`config.mk`:
```
export PLATFORM = ihp-sg13g2
export DESIGN_NAME = sa_out_flat
export DESIGN_NICKNAME = d
export VERILOG_FILES = /design/src/rtl/sa_out_pkg.sv /design/src/rtl/sa_out_if.sv /design/src/rtl/sa_out_rr_arb5.sv /design/src/rtl/sa_out.sv /design/src/flat_wrapper.sv
export SDC_FILE = /design/constraint.sdc
export NUM_CORES = 1
export LEC_CHECK = 0
export BUFFER_PORTS_ARGS = -buffer_cell sg13g2_buf_2
export CAP_MARGIN = 10
export CORE_UTILIZATION = 51
export DETAILED_ROUTE_END_ITERATION = 7
export PLACE_DENSITY = 0.95
export SYNTH_ARGS = -nofsm -noshare
export SYNTH_HDL_FRONTEND = slang
export SYNTH_HIERARCHICAL = 1
export SYNTH_SLANG_ARGS = --single-unit
```
`constraint.sdc`:
```
create_clock -name rc_clk -period 8.69 [get_ports rc_clk]
set_clock_uncertainty 0.15 [all_clocks]
set_input_delay 1.3035 -clock rc_clk [delete_from_list [all_inputs] [get_ports rc_clk]]
set_output_delay 1.3035 -clock rc_clk [all_outputs]
set_load 0.01 [all_outputs]
```
`src/rtl/sa_out_pkg.sv`:
```
// Shared NoC definitions for the output-side switch allocator: flit type codes
// and field position, direction codes, port count and arbiter helpers.
package sa_out_pkg;

  localparam int NUM_PORTS = 5;
  localparam int DIR_W     = 4;
  localparam int PTR_W     = 3;

  // Flit type lives in the two most significant bits of each flit.
  localparam int TYPE_W = 2;

  typedef enum logic [1:0] {
    FT_BODY   = 2'b00,
    FT_TAIL   = 2'b01,
    FT_HEAD   = 2'b10,
    FT_SINGLE = 2'b11
  } flit_type_e;

  localparam logic [DIR_W-1:0] DIR_N = 4'd0;
  localparam logic [DIR_W-1:0] DIR_E = 4'd1;
  localparam logic [DIR_W-1:0] DIR_W_ = 4'd2;
  localparam logic [DIR_W-1:0] DIR_S = 4'd3;
  localparam logic [DIR_W-1:0] DIR_L = 4'd4;

  typedef enum logic {
    ST_IDLE   = 1'b0,
    ST_LOCKED = 1'b1
  } sa_state_e;

  // Cyclic successor over input indices 0..4.
  function automatic logic [PTR_W-1:0] next_idx(input logic [PTR_W-1:0] i);
    return (i >= 3'd4) ? 3'd0 : i + 3'd1;
  endfunction

endpackage

```
`src/rtl/sa_out_if.sv`:
```
// Bus bundle between the input FIFO heads, the allocator and the downstream hop.
// Handshake: a flit transfers downstream on a clock edge where valid_out and
// ready_in are both 1; valid_out never depends combinationally on ready_in,
// and data_out is held stable while valid_out=1 and ready_in=0. On the FIFO
// side, fifo_rinc[i] pops the head of input i on that same edge.
interface sa_out_if #(
  parameter int DATASIZE = 40
);
  logic [5*DATASIZE-1:0] fifo_rdata;
  logic [19:0]           fifo_dir;
  logic [4:0]            fifo_rempty;
  logic [4:0]            fifo_rinc;
  logic [DATASIZE-1:0]   data_out;
  logic                  valid_out;
  logic                  ready_in;
  logic                  err_seq;

  // Allocator side.
  modport master (
    input  fifo_rdata, fifo_dir, fifo_rempty, ready_in,
    output fifo_rinc, data_out, valid_out, err_seq
  );

  // FIFO/downstream environment side.
  modport slave (
    output fifo_rdata, fifo_dir, fifo_rempty, ready_in,
    input  fifo_rinc, data_out, valid_out, err_seq
  );
endinterface

```
`src/rtl/sa_out_rr_arb5.sv`:
```
// Five-way round-robin arbiter: first request at or after ptr, cyclic over 0..4.
module rr_arb5
  import sa_out_pkg::*;
(
  input  logic [4:0]       req_i,
  input  logic [PTR_W-1:0] ptr_i,
  output logic [4:0]       gnt_oh_o,
  output logic [PTR_W-1:0] gnt_idx_o
);

  logic             found;
  logic [PTR_W-1:0] idx;

  // Scan all five candidates starting at the pointer; first hit wins.
  always_comb begin
    gnt_oh_o  = '0;
    gnt_idx_o = '0;
    found     = 1'b0;
    idx       = (ptr_i > 3'd4) ? 3'd0 : ptr_i;
    for (int k = 0; k < NUM_PORTS; k++) begin
      if (!found && req_i[idx]) begin
        found          = 1'b1;
        gnt_oh_o[idx]  = 1'b1;
        gnt_idx_o      = idx;
      end
      idx = next_idx(idx);
    end
  end

endmodule

```
`src/rtl/sa_out.sv`:
```
// Output-port switch allocator: round-robin among matching FIFO heads, wormhole
// lock from HEAD to TAIL, one-deep registered output with valid/ready.
// Optional packet counter output pkt_cnt enabled by macro SA_PKT_CNT_EN.
module sa_out
  import sa_out_pkg::*;
#(
  parameter int               DATASIZE = 40,
  parameter logic [DIR_W-1:0] OUT_DIR  = 4'd0
) (
  input  logic             rc_clk,
  input  logic             rst_n,
  sa_out_if.master         bus,
  output sa_state_e        dbg_state,
  output logic [PTR_W-1:0] dbg_rr_ptr,
  output logic [PTR_W-1:0] dbg_owner
`ifdef SA_PKT_CNT_EN
  ,
  output logic [15:0]      pkt_cnt
`endif
);

  sa_state_e               state_q, state_d;
  logic [PTR_W-1:0]        rr_ptr_q, rr_ptr_d;
  logic [PTR_W-1:0]        owner_q, owner_d;
  logic [DATASIZE-1:0]     data_q, data_d;
  logic                    valid_q, valid_d;
  logic                    err_q, err_d;

  flit_type_e              head_type [NUM_PORTS];
  logic [4:0]              req, elig, bad;
  logic [4:0]              gnt_oh;
  logic [PTR_W-1:0]        gnt_idx;
  logic [PTR_W-1:0]        sel_idx;
  logic [DATASIZE-1:0]     sel_flit;
  flit_type_e              sel_type;
  logic                    ld, pop;
  logic [4:0]              rinc;

  // Decode each head: type, direction match, and whether it may open a packet.
  always_comb begin
    for (int i = 0; i < NUM_PORTS; i++) begin
      head_type[i] = flit_type_e'(bus.fifo_rdata[i*DATASIZE + DATASIZE - TYPE_W +: TYPE_W]);
      req[i]  = !bus.fifo_rempty[i] && (bus.fifo_dir[i*DIR_W +: DIR_W] == OUT_DIR);
      elig[i] = req[i] && (head_type[i] == FT_HEAD || head_type[i] == FT_SINGLE);
      bad[i]  = req[i] && (head_type[i] == FT_BODY || head_type[i] == FT_TAIL);
    end
  end

  rr_arb5 u_arb (
    .req_i     (elig),
    .ptr_i     (rr_ptr_q),
    .gnt_oh_o  (gnt_oh),
    .gnt_idx_o (gnt_idx)
  );

  // Select the candidate input: arbiter winner when idle, the owner when locked.
  always_comb begin
    sel_idx  = (state_q == ST_IDLE) ? gnt_idx : owner_q;
    sel_flit = '0;
    sel_type = FT_BODY;
    for (int i = 0; i < NUM_PORTS; i++) begin
      if (sel_idx == 3'(i)) begin
        sel_flit = bus.fifo_rdata[i*DATASIZE +: DATASIZE];
        sel_type = head_type[i];
      end
    end
  end

  // Next-state, pop strobe and output register update.
  always_comb begin
    state_d  = state_q;
    rr_ptr_d = rr_ptr_q;
    owner_d  = owner_q;
    data_d   = data_q;
    valid_d  = valid_q;
    err_d    = err_q;
    pop      = 1'b0;
    rinc     = '0;
    ld       = !valid_q || bus.ready_in;

    // Downstream took the current flit; a pop below refills it.
    if (bus.ready_in) valid_d = 1'b0;

    case (state_q)
      ST_IDLE: begin
        if (|bad) err_d = 1'b1;
        if (ld && |gnt_oh) begin
          pop = 1'b1;
          if (sel_type == FT_HEAD) begin
            state_d = ST_LOCKED;
            owner_d = gnt_idx;
          end else begin
            rr_ptr_d = next_idx(gnt_idx);
          end
        end
      end
      ST_LOCKED: begin
        if (ld && !bus.fifo_rempty[owner_q]) begin
          pop = 1'b1;
          if (sel_type == FT_TAIL) begin
            state_d  = ST_IDLE;
            rr_ptr_d = next_idx(owner_q);
          end else if (sel_type == FT_HEAD || sel_type == FT_SINGLE) begin
            err_d = 1'b1;
          end
        end
      end
      default: state_d = ST_IDLE;
    endcase

    if (pop) begin
      rinc[sel_idx] = 1'b1;
      data_d        = sel_flit;
      valid_d       = 1'b1;
    end
  end

  // State, lock and output register.
  always_ff @(posedge rc_clk or negedge rst_n) begin
    if (!rst_n) begin
      state_q  <= ST_IDLE;
      rr_ptr_q <= '0;
      owner_q  <= '0;
      data_q   <= '0;
      valid_q  <= 1'b0;
      err_q    <= 1'b0;
    end else begin
      state_q  <= state_d;
      rr_ptr_q <= rr_ptr_d;
      owner_q  <= owner_d;
      data_q   <= data_d;
      valid_q  <= valid_d;
      err_q    <= err_d;
    end
  end

`ifdef SA_PKT_CNT_EN
  logic [15:0] pkt_cnt_q, pkt_cnt_d;

  // Count completed packets: every popped TAIL or SINGLE, wrapping at 16 bits.
  always_comb begin
    pkt_cnt_d = pkt_cnt_q;
    if (pop && (sel_type == FT_TAIL || sel_type == FT_SINGLE))
      pkt_cnt_d = pkt_cnt_q + 16'd1;
  end

  // Packet counter register.
  always_ff @(posedge rc_clk or negedge rst_n) begin
    if (!rst_n) pkt_cnt_q <= '0;
    else        pkt_cnt_q <= pkt_cnt_d;
  end

  assign pkt_cnt = pkt_cnt_q;
`endif

  assign bus.fifo_rinc = rinc;
  assign bus.data_out  = data_q;
  assign bus.valid_out = valid_q;
  assign bus.err_seq   = err_q;
  assign dbg_state     = state_q;
  assign dbg_rr_ptr    = rr_ptr_q;
  assign dbg_owner     = owner_q;

endmodule
```
`src/flat_wrapper.sv`:
```
// flat-port wrapper written by rule: the top's interface ports become plain ports
module sa_out_flat import sa_out_pkg::*;
#(
  parameter int               DATASIZE = 40,
  parameter logic [DIR_W-1:0] OUT_DIR  = 4'd0
)
  (rc_clk, rst_n, dbg_state, dbg_rr_ptr, dbg_owner, bus_fifo_rdata, bus_fifo_dir, bus_fifo_rempty, bus_ready_in, bus_fifo_rinc, bus_data_out, bus_valid_out, bus_err_seq);
  sa_out_if #(.DATASIZE(DATASIZE)) bus_i ();
  input  logic rc_clk;
  input  logic rst_n;
  output sa_state_e dbg_state;
  output logic [PTR_W-1:0] dbg_rr_ptr;
  output logic [PTR_W-1:0] dbg_owner;
  input wire logic [$bits(bus_i.fifo_rdata)-1:0] bus_fifo_rdata;
  input wire logic [$bits(bus_i.fifo_dir)-1:0] bus_fifo_dir;
  input wire logic [$bits(bus_i.fifo_rempty)-1:0] bus_fifo_rempty;
  input wire logic [$bits(bus_i.ready_in)-1:0] bus_ready_in;
  output wire logic [$bits(bus_i.fifo_rinc)-1:0] bus_fifo_rinc;
  output wire logic [$bits(bus_i.data_out)-1:0] bus_data_out;
  output wire logic [$bits(bus_i.valid_out)-1:0] bus_valid_out;
  output wire logic [$bits(bus_i.err_seq)-1:0] bus_err_seq;
  assign bus_i.fifo_rdata = bus_fifo_rdata;
  assign bus_i.fifo_dir = bus_fifo_dir;
  assign bus_i.fifo_rempty = bus_fifo_rempty;
  assign bus_i.ready_in = bus_ready_in;
  assign bus_fifo_rinc = bus_i.fifo_rinc;
  assign bus_data_out = bus_i.data_out;
  assign bus_valid_out = bus_i.valid_out;
  assign bus_err_seq = bus_i.err_seq;
  sa_out #(.DATASIZE(DATASIZE), .OUT_DIR(OUT_DIR)) u_core (.rc_clk(rc_clk), .rst_n(rst_n), .bus(bus_i), .dbg_state(dbg_state), .dbg_rr_ptr(dbg_rr_ptr), .dbg_owner(dbg_owner));
endmodule
```
==> results of run 1 <==
-- kinds of logic (layout without fill, tap and decap cells) --
family / Yosys count / in the layout / share of synthesized area, %
simple gates: 179 / 179 / 20.4
xor+xnor: 2 / 2 / 0.362
flops: 49 / 49 / 29.9
compound gates: 170 / 170 / 22.6
mux: 79 / 79 / 17.9
buf+inv: 67 / 368 / 8.87
-- registers in the layout, summed over array words and instances, names as in the netlist --
register and count:
u_core/bus.data_out 40, u_core/dbg_owner 3, u_core/dbg_rr_ptr 3, u_core/bus.err_seq 1, u_core/bus.valid_out 1, u_core/dbg_state 1
-- routing by layer --
metal,wire (um),GRT usage [%],up-vias
Metal5,57,0,-
Metal4,3150,1.86,12
Metal3,11700,20.8,512
Metal2,13800,36.8,2634
Metal1,-,-,2643
-- worst max-delay path: stages --
cell,delay [ps]
sg13g2_buf_2,50
sg13g2_nor4_1,40
sg13g2_nor2b_1,80
sg13g2_and2_1,80
sg13g2_buf_1,150
sg13g2_mux2_1,150
sg13g2_a221oi_1,430
sg13g2_nand2_2,270
sg13g2_nor4_2,260
sg13g2_a22oi_1,140
sg13g2_o21ai_1,160
sg13g2_nor4_1,110
sg13g2_a21oi_1,140
sg13g2_nand2b_1,150
sg13g2_and2_1,200
sg13g2_buf_1,200
sg13g2_nor2b_1,90
sg13g2_buf_2,110
-- layout by cell type, fill, tap and decap left out, drive strengths merged --
cell,n
a21o,8
a21oi,16
a221oi,19
a22oi,73
and2,17
and3,4
buf,349
dfrbpq,49
inv,19
mux2,79
nand2,31
nand2b,14
nand3,13
nand3b,7
nand4,5
nor2,27
nor2b,36
nor3,8
nor4,8
o21ai,54
or2,5
or3,3
or4,1
xnor2,2
-- area by class of cell --
class | instances | share of cell area, %
clock inverter | 7 | 0.362
sequential | 49 | 22.8
multi-input combinational | 430 | 46.7
clock buffer | 9 | 1.24
inverter | 12 | 0.621
timing repair buffer | 340 | 28.3
-- report_power, final --
group / internal [mW] / switching [mW]
Combinational: 0.501 / 0.591
Sequential: 0.472 / 0.0444
Clock: 0.0406 / 0.0489
Total: 1.01 / 0.685
-- final timing paths --
kind	start	endpoint	slack, ps	depth (start not counted)
setup / recovery	bus_fifo_dir[11]	bus_fifo_rinc[4]	3120	18
hold / removal	u_core/bus.err_seq	u_core/bus.err_seq	160	1
setup reg to reg	u_core/dbg_rr_ptr[0]	u_core/dbg_rr_ptr[2]	4850	17
hold reg to reg	u_core/bus.err_seq	u_core/bus.err_seq	160	1
max in group asynchronous	rst_n	u_core/bus.data_out[7]	6410	4
min in group asynchronous	rst_n	u_core/bus.data_out[26]	1170	1
==> out/results.ini, run 1 <==
[clock_network]
insertion_delay_ps = 220
clockRootBuffer = sg13g2_buf_4
htreeDepth = 3
cts.reportedPaths.clkPinSlew_ps = 50
numClockSinks = 49
ctsLongestPathBuffers = 2
post-cts-setup-buffers = 0
cts_tree = built
quantity_of_gates_resized_following_cts = 0
holdBufCountCts = 0
tritoncts.num_buffers = 9

[power]
total_power_mw = 1.70
worst_ir_drop_vdd_mv = 2.97
p_leak_nw = 359
cellPowerDensity_mw_per_mm2 = 161

[routing]
route.detailed.vias_per_inst = 6.85
drt_drc_violations_left = 0
postRouteAntennaNets = 0
wl_per_cell_um = 33.9
detail_route.iter0.violations = 658
drt_pre_antenna_iters = 4
route.vias.total = 5801
drt-total-wl_um = 28700

[timing]
report.final.setup_viol = 0
final.setup.worst_slack_ps = 3120
worst_pin_slew_ps = 483
final_min_period_over_clock_period_pct = 64.1
report.final.hold_viol_count = 0
totalNegativeSetupSlack_ps = 0
clock.fmax_mhz = 180
timing.final.max_slew_violations = 0
fin_crit_ps = 5570
pins_over_their_fanout_limit = 0
slew-limit-headroom_pct = 80.7
rsz0062_at_grt = false
fin_worst_hold_slack_ps = 165

[place]
detailed_place_hpwl_um = 24800
dpl_worst_slack_ps = 3240
post-place-cells = 831
detailed_place.area_mm2 = 0.0104
port_buffers = 281
gp_routability_congestion = 0.680

[job]
max_cap_viol_count = 0

[finish]
layout.nets = 1070
post_route_cells_drive_above_1_share_pct = 35.2
n_fill_cell = 735
seqCellArea_mm2 = 0.00240
multi_input_comb_area_mm2 = 0.00491
final_util_pct = 69.7
n_antenna_cell = 0
final_cell_count_no_fill = 847
fin_area_mm2 = 0.0105
post_synthesis_to_final_layout_area_growth_pct = 31.2

[synthesis]
post_synth_inst_count = 546
synth_sequential_area_ratio_pct = 29.9
synth_top_area_cell = sg13g2_dfrbpq_1
postSynthAreaPerCell_um2 = 14.7
post-synth-top-count-cell = sg13g2_mux2_1
netlist_area_mm2 = 0.00803
synth.ff_latch_count = 49
synth.net_count = 774
ys.flop_type = sg13g2_dfrbpq_1
netlist_top_cells_count = sg13g2_mux2_1, sg13g2_a22oi_1, sg13g2_o21ai_1, sg13g2_dfrbpq_1, sg13g2_nor2b_1
synth_cell_type_count = 33
synth_largest_type_area_fraction_pct = 29.9
yosysWarnings = 5
synth.area.top_cells = sg13g2_dfrbpq_1, sg13g2_mux2_1, sg13g2_a22oi_1

[floorplan]
n_tap_cell = 0
pin_count = 282
start_util_pct = 53.2
dieArea_mm2 = 0.0257
dieHeight_um = 160
die_w_um = 160
core-area_mm2 = 0.0151
placementRows = 32

[global_route]
maximum_number_of_pins_on_one_net_before_global_route_repair = 9
number_of_antenna_violations_at_the_first_check_in_global_routing = 0
gr-total-overflow = 0
global_route.usage.total_pct = 14.3
first_pass_grt_wire_length_um = 41700
grt_pass1_vias = 5517

[worst_hold_path]
timing.hold.worst.class = reg2reg

[worst_setup_path]
worst_ep_required_time_ps = 7240
critical_path.startpoint_type = input port
crit_fanout = 8
cp-end-kind = output pin
timing_worst_setup_path_type = in2out
critPathArrivalTime_ps = 4120

[outcome]
run_status = finished clean

Note: power is estimated with default switching activity, not from simulation.
==> inputs of run 2 (changes only) <==
- CORE_UTILIZATION: 51 -> 43
- PLACE_DENSITY: 0.95 -> 0.88
- clock period: 8.69 -> 5.1 ns (I/O delays scaled with it)
==> out/results.ini, run 2 (synthesis gave the netlist of run 1 again) <==
[outcome]
run_status = finished clean

[worst_setup_path]
cp_num_buf_inv = 4  ; unchanged
cp-end-kind = output pin
crit_path_top_delay_cell = sg13g2_a221oi_1
critPathArrivalTime_ps = 3560  ; -560 ps
worst_ep_required_time_ps = 4180  ; -3060 ps
list_of_cells_traversed_by_the_critical_path = buf_2 -> nor4_1 -> nor2b_1 -> and2_1 -> buf_1 -> nand2_1 -> nand3_1 -> a221oi_1 -> nand2_2 -> nor4_2 -> a22oi_1 -> o21ai_1 -> nor4_1 -> a21oi_1 -> nand2b_1 -> and2_1 -> buf_1 -> nor2_1 -> buf_2
cpLargestDelayFamily = simple AND/OR/NAND/NOR gates
crit_fanout = 8  ; unchanged
critical_path.startpoint_type = input port
timing_worst_setup_path_type = in2out
slowest_stage_delay_on_critical_path_ps = 420  ; about the same

[clock_network]
clockRootBuffer = sg13g2_buf_4
tritoncts.num_buffers = 9  ; unchanged
holdBufCountCts = 0  ; unchanged
numClockSinks = 49  ; unchanged
post-cts-setup-buffers = 0  ; unchanged
cts_tree = built
quantity_of_gates_resized_following_cts = 0  ; unchanged
cts.reportedPaths.clkPinSlew_ps = 50  ; about the same
htreeDepth = 3  ; unchanged
ctsLongestPathBuffers = 2  ; unchanged
insertion_delay_ps = 220  ; about the same

[floorplan]
placementRows = 35  ; +9.4%
die_w_um = 172  ; +7.0%
n_tap_cell = 0  ; unchanged
dieHeight_um = 172  ; +7.0%
core-area_mm2 = 0.0180  ; +19%
dieArea_mm2 = 0.0295  ; +14%
start_util_pct = 44.5  ; -8.7 points
pin_count = 282  ; unchanged

[global_route]
number_of_antenna_violations_at_the_first_check_in_global_routing = 0  ; unchanged
first_pass_grt_wire_length_um = 38300  ; -8.0%
global_route.usage.total_pct = 11.5  ; -2.8 points
gr-total-overflow = 0  ; unchanged
maximum_number_of_pins_on_one_net_before_global_route_repair = 9  ; unchanged
grt_pass1_vias = 5362  ; -2.8%

[routing]
drt_drc_violations_left = 0  ; unchanged
drt_pre_antenna_iters = 4  ; unchanged
route.vias.total = 5401  ; -6.9%
wl_per_cell_um = 31.2  ; -7.9%
route.detailed.vias_per_inst = 6.36  ; -7.1%
postRouteAntennaNets = 0  ; unchanged
detail_route.iter0.violations = 540  ; -18%
drt-total-wl_um = 26500  ; -7.6%

[worst_hold_path]
timing.hold.worst.class = reg2reg

[timing]
timing.final.max_slew_violations = 0  ; unchanged
final_min_period_over_clock_period_pct = 87.8
report.final.hold_viol_count = 0  ; unchanged
fin_worst_hold_slack_ps = 172  ; +6.96 ps
report.final.setup_viol = 0  ; unchanged
worst_pin_slew_ps = 457  ; -25.9 ps
slew-limit-headroom_pct = 81.8  ; +1.0 points
pins_over_their_fanout_limit = 0  ; unchanged
totalNegativeSetupSlack_ps = 0  ; unchanged
fin_crit_ps = 4480
clock.fmax_mhz = 223
rsz0062_at_grt = false

[place]
port_buffers = 281  ; unchanged
detailed_place_hpwl_um = 23100  ; -7.0%
gp_routability_congestion = 0.639  ; -6.1%

[power]
worst_ir_drop_vdd_mv = 3.39  ; +14%
cellPowerDensity_mw_per_mm2 = 269  ; +67%
p_leak_nw = 532  ; +48%

[finish]
post_synthesis_to_final_layout_area_growth_pct = 31.3
post_route_cells_drive_above_1_share_pct = 35.1  ; -0.083 points
n_fill_cell = 1009  ; +37%
most-common-layout-cells = sg13g2_buf_2, sg13g2_mux2_1, sg13g2_a22oi_1
largest_reg_flops = 40  ; unchanged
layout.nets = 1072  ; +0.19%
mostFrequentLayoutCell = sg13g2_buf_2
n_antenna_cell = 0  ; unchanged

[job]
max_cap_viol_count = 0  ; unchanged

## run 2: changes by cell type in the layout (fill, tap and decap cells not counted)
cell / before / now
sg13g2_buf_1: 59 / 61
## run 2: worst register-to-register path, stage delays in order (launching register included)
cell             delay [ps]
sg13g2_dfrbpq_1         270
sg13g2_buf_1            190
sg13g2_buf_1            220
sg13g2_mux2_1           200
sg13g2_a221oi_1         400
sg13g2_nand2_2          250
sg13g2_nor4_2           280
sg13g2_a22oi_1          140
sg13g2_o21ai_1          170
sg13g2_mux2_1           310
sg13g2_buf_1            240
sg13g2_mux2_1           220
sg13g2_nand2_1           60
sg13g2_nand4_1          400
sg13g2_nor3_2           160
sg13g2_nor2_2           100
sg13g2_mux2_1           150
## run 2: routing by layer
layer | wire, um | global-route usage (%) | vias up | part of all wire, %
Metal3 | 11700 | 18.4 | 275 | 44
Metal2 | 13300 | 28.5 | 2468 | 50
Metal5 | 57 | 0 | - | 0.22
Metal4 | 1430 | 0.385 | 4 | 5.4
Metal1 | - | - | 2654 | -
## run 2: path summary, 6_finish.rpt
| check | start | cells after the start | to | slack (ps) |
|---|---|---|---|---|
| setup / recovery | bus_fifo_dir[8] | 19 | bus_fifo_rinc[1] | 620 |
| hold / removal | u_core/bus.data_out[7] | 1 | u_core/bus.data_out[7] | 170 |
| setup reg to reg | u_core/dbg_rr_ptr[1] | 16 | u_core/dbg_rr_ptr[1] | 1080 |
| hold reg to reg | u_core/bus.data_out[7] | 1 | u_core/bus.data_out[7] | 170 |
| max in group asynchronous | rst_n | 4 | u_core/dbg_rr_ptr[1] | 3470 |
| min in group asynchronous | rst_n | 1 | u_core/bus.data_out[35] | 570 |
## run 2: area by class of cell
class | instances | area [um2] | area share [%]
Multi-Input combinational cell | 430 | 4910 | 46.6
Timing Repair Buffer | 342 | 2990 | 28.4
Sequential cell | 49 | 2400 | 22.8
Clock buffer | 9 | 131 | 1.24
Inverter | 12 | 65.3 | 0.620
Clock inverter | 7 | 38.1 | 0.362
## run 2: stage by stage
step           worst slack [ps]  cells  area, um2  utilization, %  total power, mW
2_1_floorplan              1320    546       8030               -             2.25
3_3_place_gp                847    833      10400            57.5             2.64
3_5_place_dp                682    833      10400            57.5             2.68
4_1_cts                     679    849      10500            58.4             2.83
5_1_grt                     373    849      10500            58.4             3.03
6_report                    622    849      10500            58.4             2.84
## run 2: power by group
| group | internal, mW | total [mW] | switching (mW) |
|---|---|---|---|
| clock network | 0.0692 | 0.154 | 0.0848 |
| logic | 0.854 | 1.81 | 0.954 |
| registers | 0.804 | 0.876 | 0.0716 |
| total | 1.73 | 2.84 | 1.11 |
==> inputs of run 3 (changes only) <==
- ABC_AREA: not set -> 1
- CORE_UTILIZATION: 43 -> 42
- PLACE_DENSITY: 0.88 -> 0.79
==> out/results.ini, run 3 <==
[global_route]
global_route.usage.total_pct = 11.6  ; +0.057 points
first_pass_grt_wire_length_um = 36800  ; -3.9%
grt_pass1_vias = 5404  ; +0.78%
number_of_antenna_violations_at_the_first_check_in_global_routing = 0  ; unchanged
maximum_number_of_pins_on_one_net_before_global_route_repair = 9  ; unchanged
gr-total-overflow = 0  ; unchanged

[clock_network]
cts.reportedPaths.clkPinSlew_ps = 50  ; about the same
htreeDepth = 3  ; unchanged
ctsLongestPathBuffers = 2  ; unchanged
tritoncts.num_buffers = 9  ; unchanged
holdBufCountCts = 0  ; unchanged
clockRootBuffer = sg13g2_buf_4
post-cts-setup-buffers = 0  ; unchanged
numClockSinks = 49  ; unchanged
quantity_of_gates_resized_following_cts = 0  ; unchanged
insertion_delay_ps = 230  ; about the same
cts_tree = built

[finish]
most-common-layout-cells = sg13g2_buf_2, sg13g2_nand2_1, sg13g2_nor2_1
post_route_cells_drive_above_1_share_pct = 36.3  ; +1.2 points
n_antenna_cell = 0  ; unchanged
largest_reg_flops = 40  ; unchanged
layout.nets = 1135  ; +5.9%
mostFrequentLayoutCell = sg13g2_buf_2
fin_area_mm2 = 0.0100  ; -5.0%
post_synthesis_to_final_layout_area_growth_pct = 35.2

[synthesis]
netlist_top_cells_count = sg13g2_nand2_1, sg13g2_nor2_1, sg13g2_a21oi_1, sg13g2_a22oi_1, sg13g2_dfrbpq_1
synth_largest_type_area_fraction_pct = 32.4  ; +2.5 points
synth_top_area_cell = sg13g2_dfrbpq_1
synth.net_count = 826  ; +6.7%
synth_sequential_area_ratio_pct = 32.4  ; +2.5 points
post_synth_inst_count = 598  ; +9.5%
yosysWarnings = 5  ; unchanged
postSynthAreaPerCell_um2 = 12.4  ; -16%
ys.flop_type = sg13g2_dfrbpq_1
synth.ff_latch_count = 49  ; unchanged
synth_cell_type_count = 29  ; -12%
post-synth-top-count-cell = sg13g2_nand2_1
netlist_area_mm2 = 0.00741  ; -7.7%
synth.area.top_cells = sg13g2_dfrbpq_1, sg13g2_nand2_1, sg13g2_a21oi_1

[worst_setup_path]
critPathArrivalTime_ps = 3070  ; -490 ps
critical_path.startpoint_type = input port
crit_path_top_delay_cell = sg13g2_nor4_1
reg2regPathDepth = 24  ; +8
cp-end-kind = output pin
timing_worst_setup_path_type = in2out
worst_ep_required_time_ps = 4180  ; about the same
list_of_cells_traversed_by_the_critical_path = buf_2 -> or2_1 -> nor4_1 -> and2_1 -> inv_1 -> nor2_1 -> nor2_2 -> nand2_1 -> a21oi_2 -> inv_1 -> nor2_2 -> a21oi_1 -> nand2_1 -> nor2_1 -> nand2_1 -> nor4_1 -> nand2b_1 -> o21ai_1 -> nand2b_1 -> nand2_1 -> inv_1 -> nor2_1 -> buf_2
cp_most_frequent_cell = sg13g2_nand2_1
slowest_stage_delay_on_critical_path_ps = 210  ; -210 ps
crit_fanout = 7  ; -1

[timing]
timing.final.max_slew_violations = 0  ; unchanged
worst_pin_slew_ps = 353  ; -104 ps
final_min_period_over_clock_period_pct = 78.1  ; -9.7 points
pins_over_their_fanout_limit = 0  ; unchanged
report.final.setup_viol = 0  ; unchanged
report.final.hold_viol_count = 0  ; unchanged
clock.fmax_mhz = 251  ; +12%
slew-limit-headroom_pct = 85.9  ; +4.2 points
rsz0062_at_grt = false
fin_crit_ps = 3980  ; -497 ps
totalNegativeSetupSlack_ps = 0  ; unchanged

[floorplan]
dieHeight_um = 168  ; -2.2%
n_tap_cell = 0  ; unchanged
start_util_pct = 43.5  ; -0.99 points
placementRows = 34  ; -2.9%
core-area_mm2 = 0.0170  ; -5.6%
dieArea_mm2 = 0.0282  ; -4.4%
die_w_um = 168  ; -2.2%
pin_count = 282  ; unchanged

[place]
gp_routability_congestion = 0.662  ; +3.6%
detailed_place_hpwl_um = 21700  ; -5.7%
port_buffers = 281  ; unchanged
detailed_place.area_mm2 = 0.00985  ; -5.0%

[routing]
route.vias.total = 5359  ; -0.78%
route.detailed.vias_per_inst = 5.88  ; -7.6%
metal3WireLength_um = 12500  ; +7.0%
detail_route.iter0.violations = 391  ; -28%
wl_per_cell_um = 27.4  ; -12%
postRouteAntennaNets = 0  ; unchanged
metal4RoutedLength_um = 801  ; -44%
route.layer.metal2.wl_um = 11700  ; -12%
drt_pre_antenna_iters = 4  ; unchanged
drt-total-wl_um = 25000  ; -5.7%
drt_drc_violations_left = 0  ; unchanged

[outcome]
run_status = finished clean

[job]
max_cap_viol_count = 0  ; unchanged

[worst_hold_path]
holdPathStages = 2  ; +1
timing.hold.worst.class = reg2reg

-- run 3: final timing paths --
kind | to | start | slack, ps
max in group asynchronous | u_core/bus.data_out[38] | rst_n | 3670
worst max register to register | u_core/bus.data_out[9] | u_core/dbg_rr_ptr[2] | 1800
min in group asynchronous | u_core/bus.data_out[0] | rst_n | 610
worst max-delay path | bus_fifo_rinc[1] | bus_fifo_dir[11] | 1120
worst min register to register | u_core/bus.data_out[28] | u_core/bus.data_out[28] | 160
worst min-delay path | u_core/bus.data_out[28] | u_core/bus.data_out[28] | 160
-- run 3: cells by family (layout without fill, tap and decap cells) --
family                 after synthesis  in the layout  synth area share [%]
AOI/OAI and AO/OA                  162            162                  23.2
buffers and inverters               76            390                  9.92
DFF                                 49             49                  32.4
and+or+nand+nor                    311            311                  34.4
-- run 3: through the flow --
step                      worst slack, ps  instances  hold slack, ps  util (%)
final                                1120        912             157      58.8
after global routing                  886        912             171      58.8
after CTS                            1160        912             159      58.8
after detailed placement             1170        896             145      57.8
after global placement               1200        896             141      57.8
after floorplan                      1640        598             150         -
-- run 3: layout make-up --
class                           instances  area, um2
Fill cell                             993       7010
Clock buffer                            9        131
Inverter                               39        232
Sequential cell                        49       2400
Multi-Input combinational cell        473       4270
Clock inverter                          7       38.1
Timing Repair Buffer                  335       2940
-- run 3: critical path: cells and delay by family --
| family | cells | cell delay, ps |
|---|---|---|
| buffers and inverters | 5 | 460 |
| AND/OR/NAND/NOR | 15 | 1600 |
| AO/OA/AOI/OAI | 3 | 230 |
-- run 3: routing by layer --
| metal | vias to the layer above | share of wire (%) | track usage [%] |
|---|---|---|---|
| Metal2 | 2453 | 47 | 26.6 |
| Metal1 | 2737 | - | - |
| Metal4 | 2 | 3.2 | 0 |
| Metal5 | - | 0.084 | 0 |
| Metal3 | 167 | 50 | 20.4 |
Power of run 3 is not shown: default switching activity piles up to over one toggle a cycle in this logic, so the estimate is an artifact.
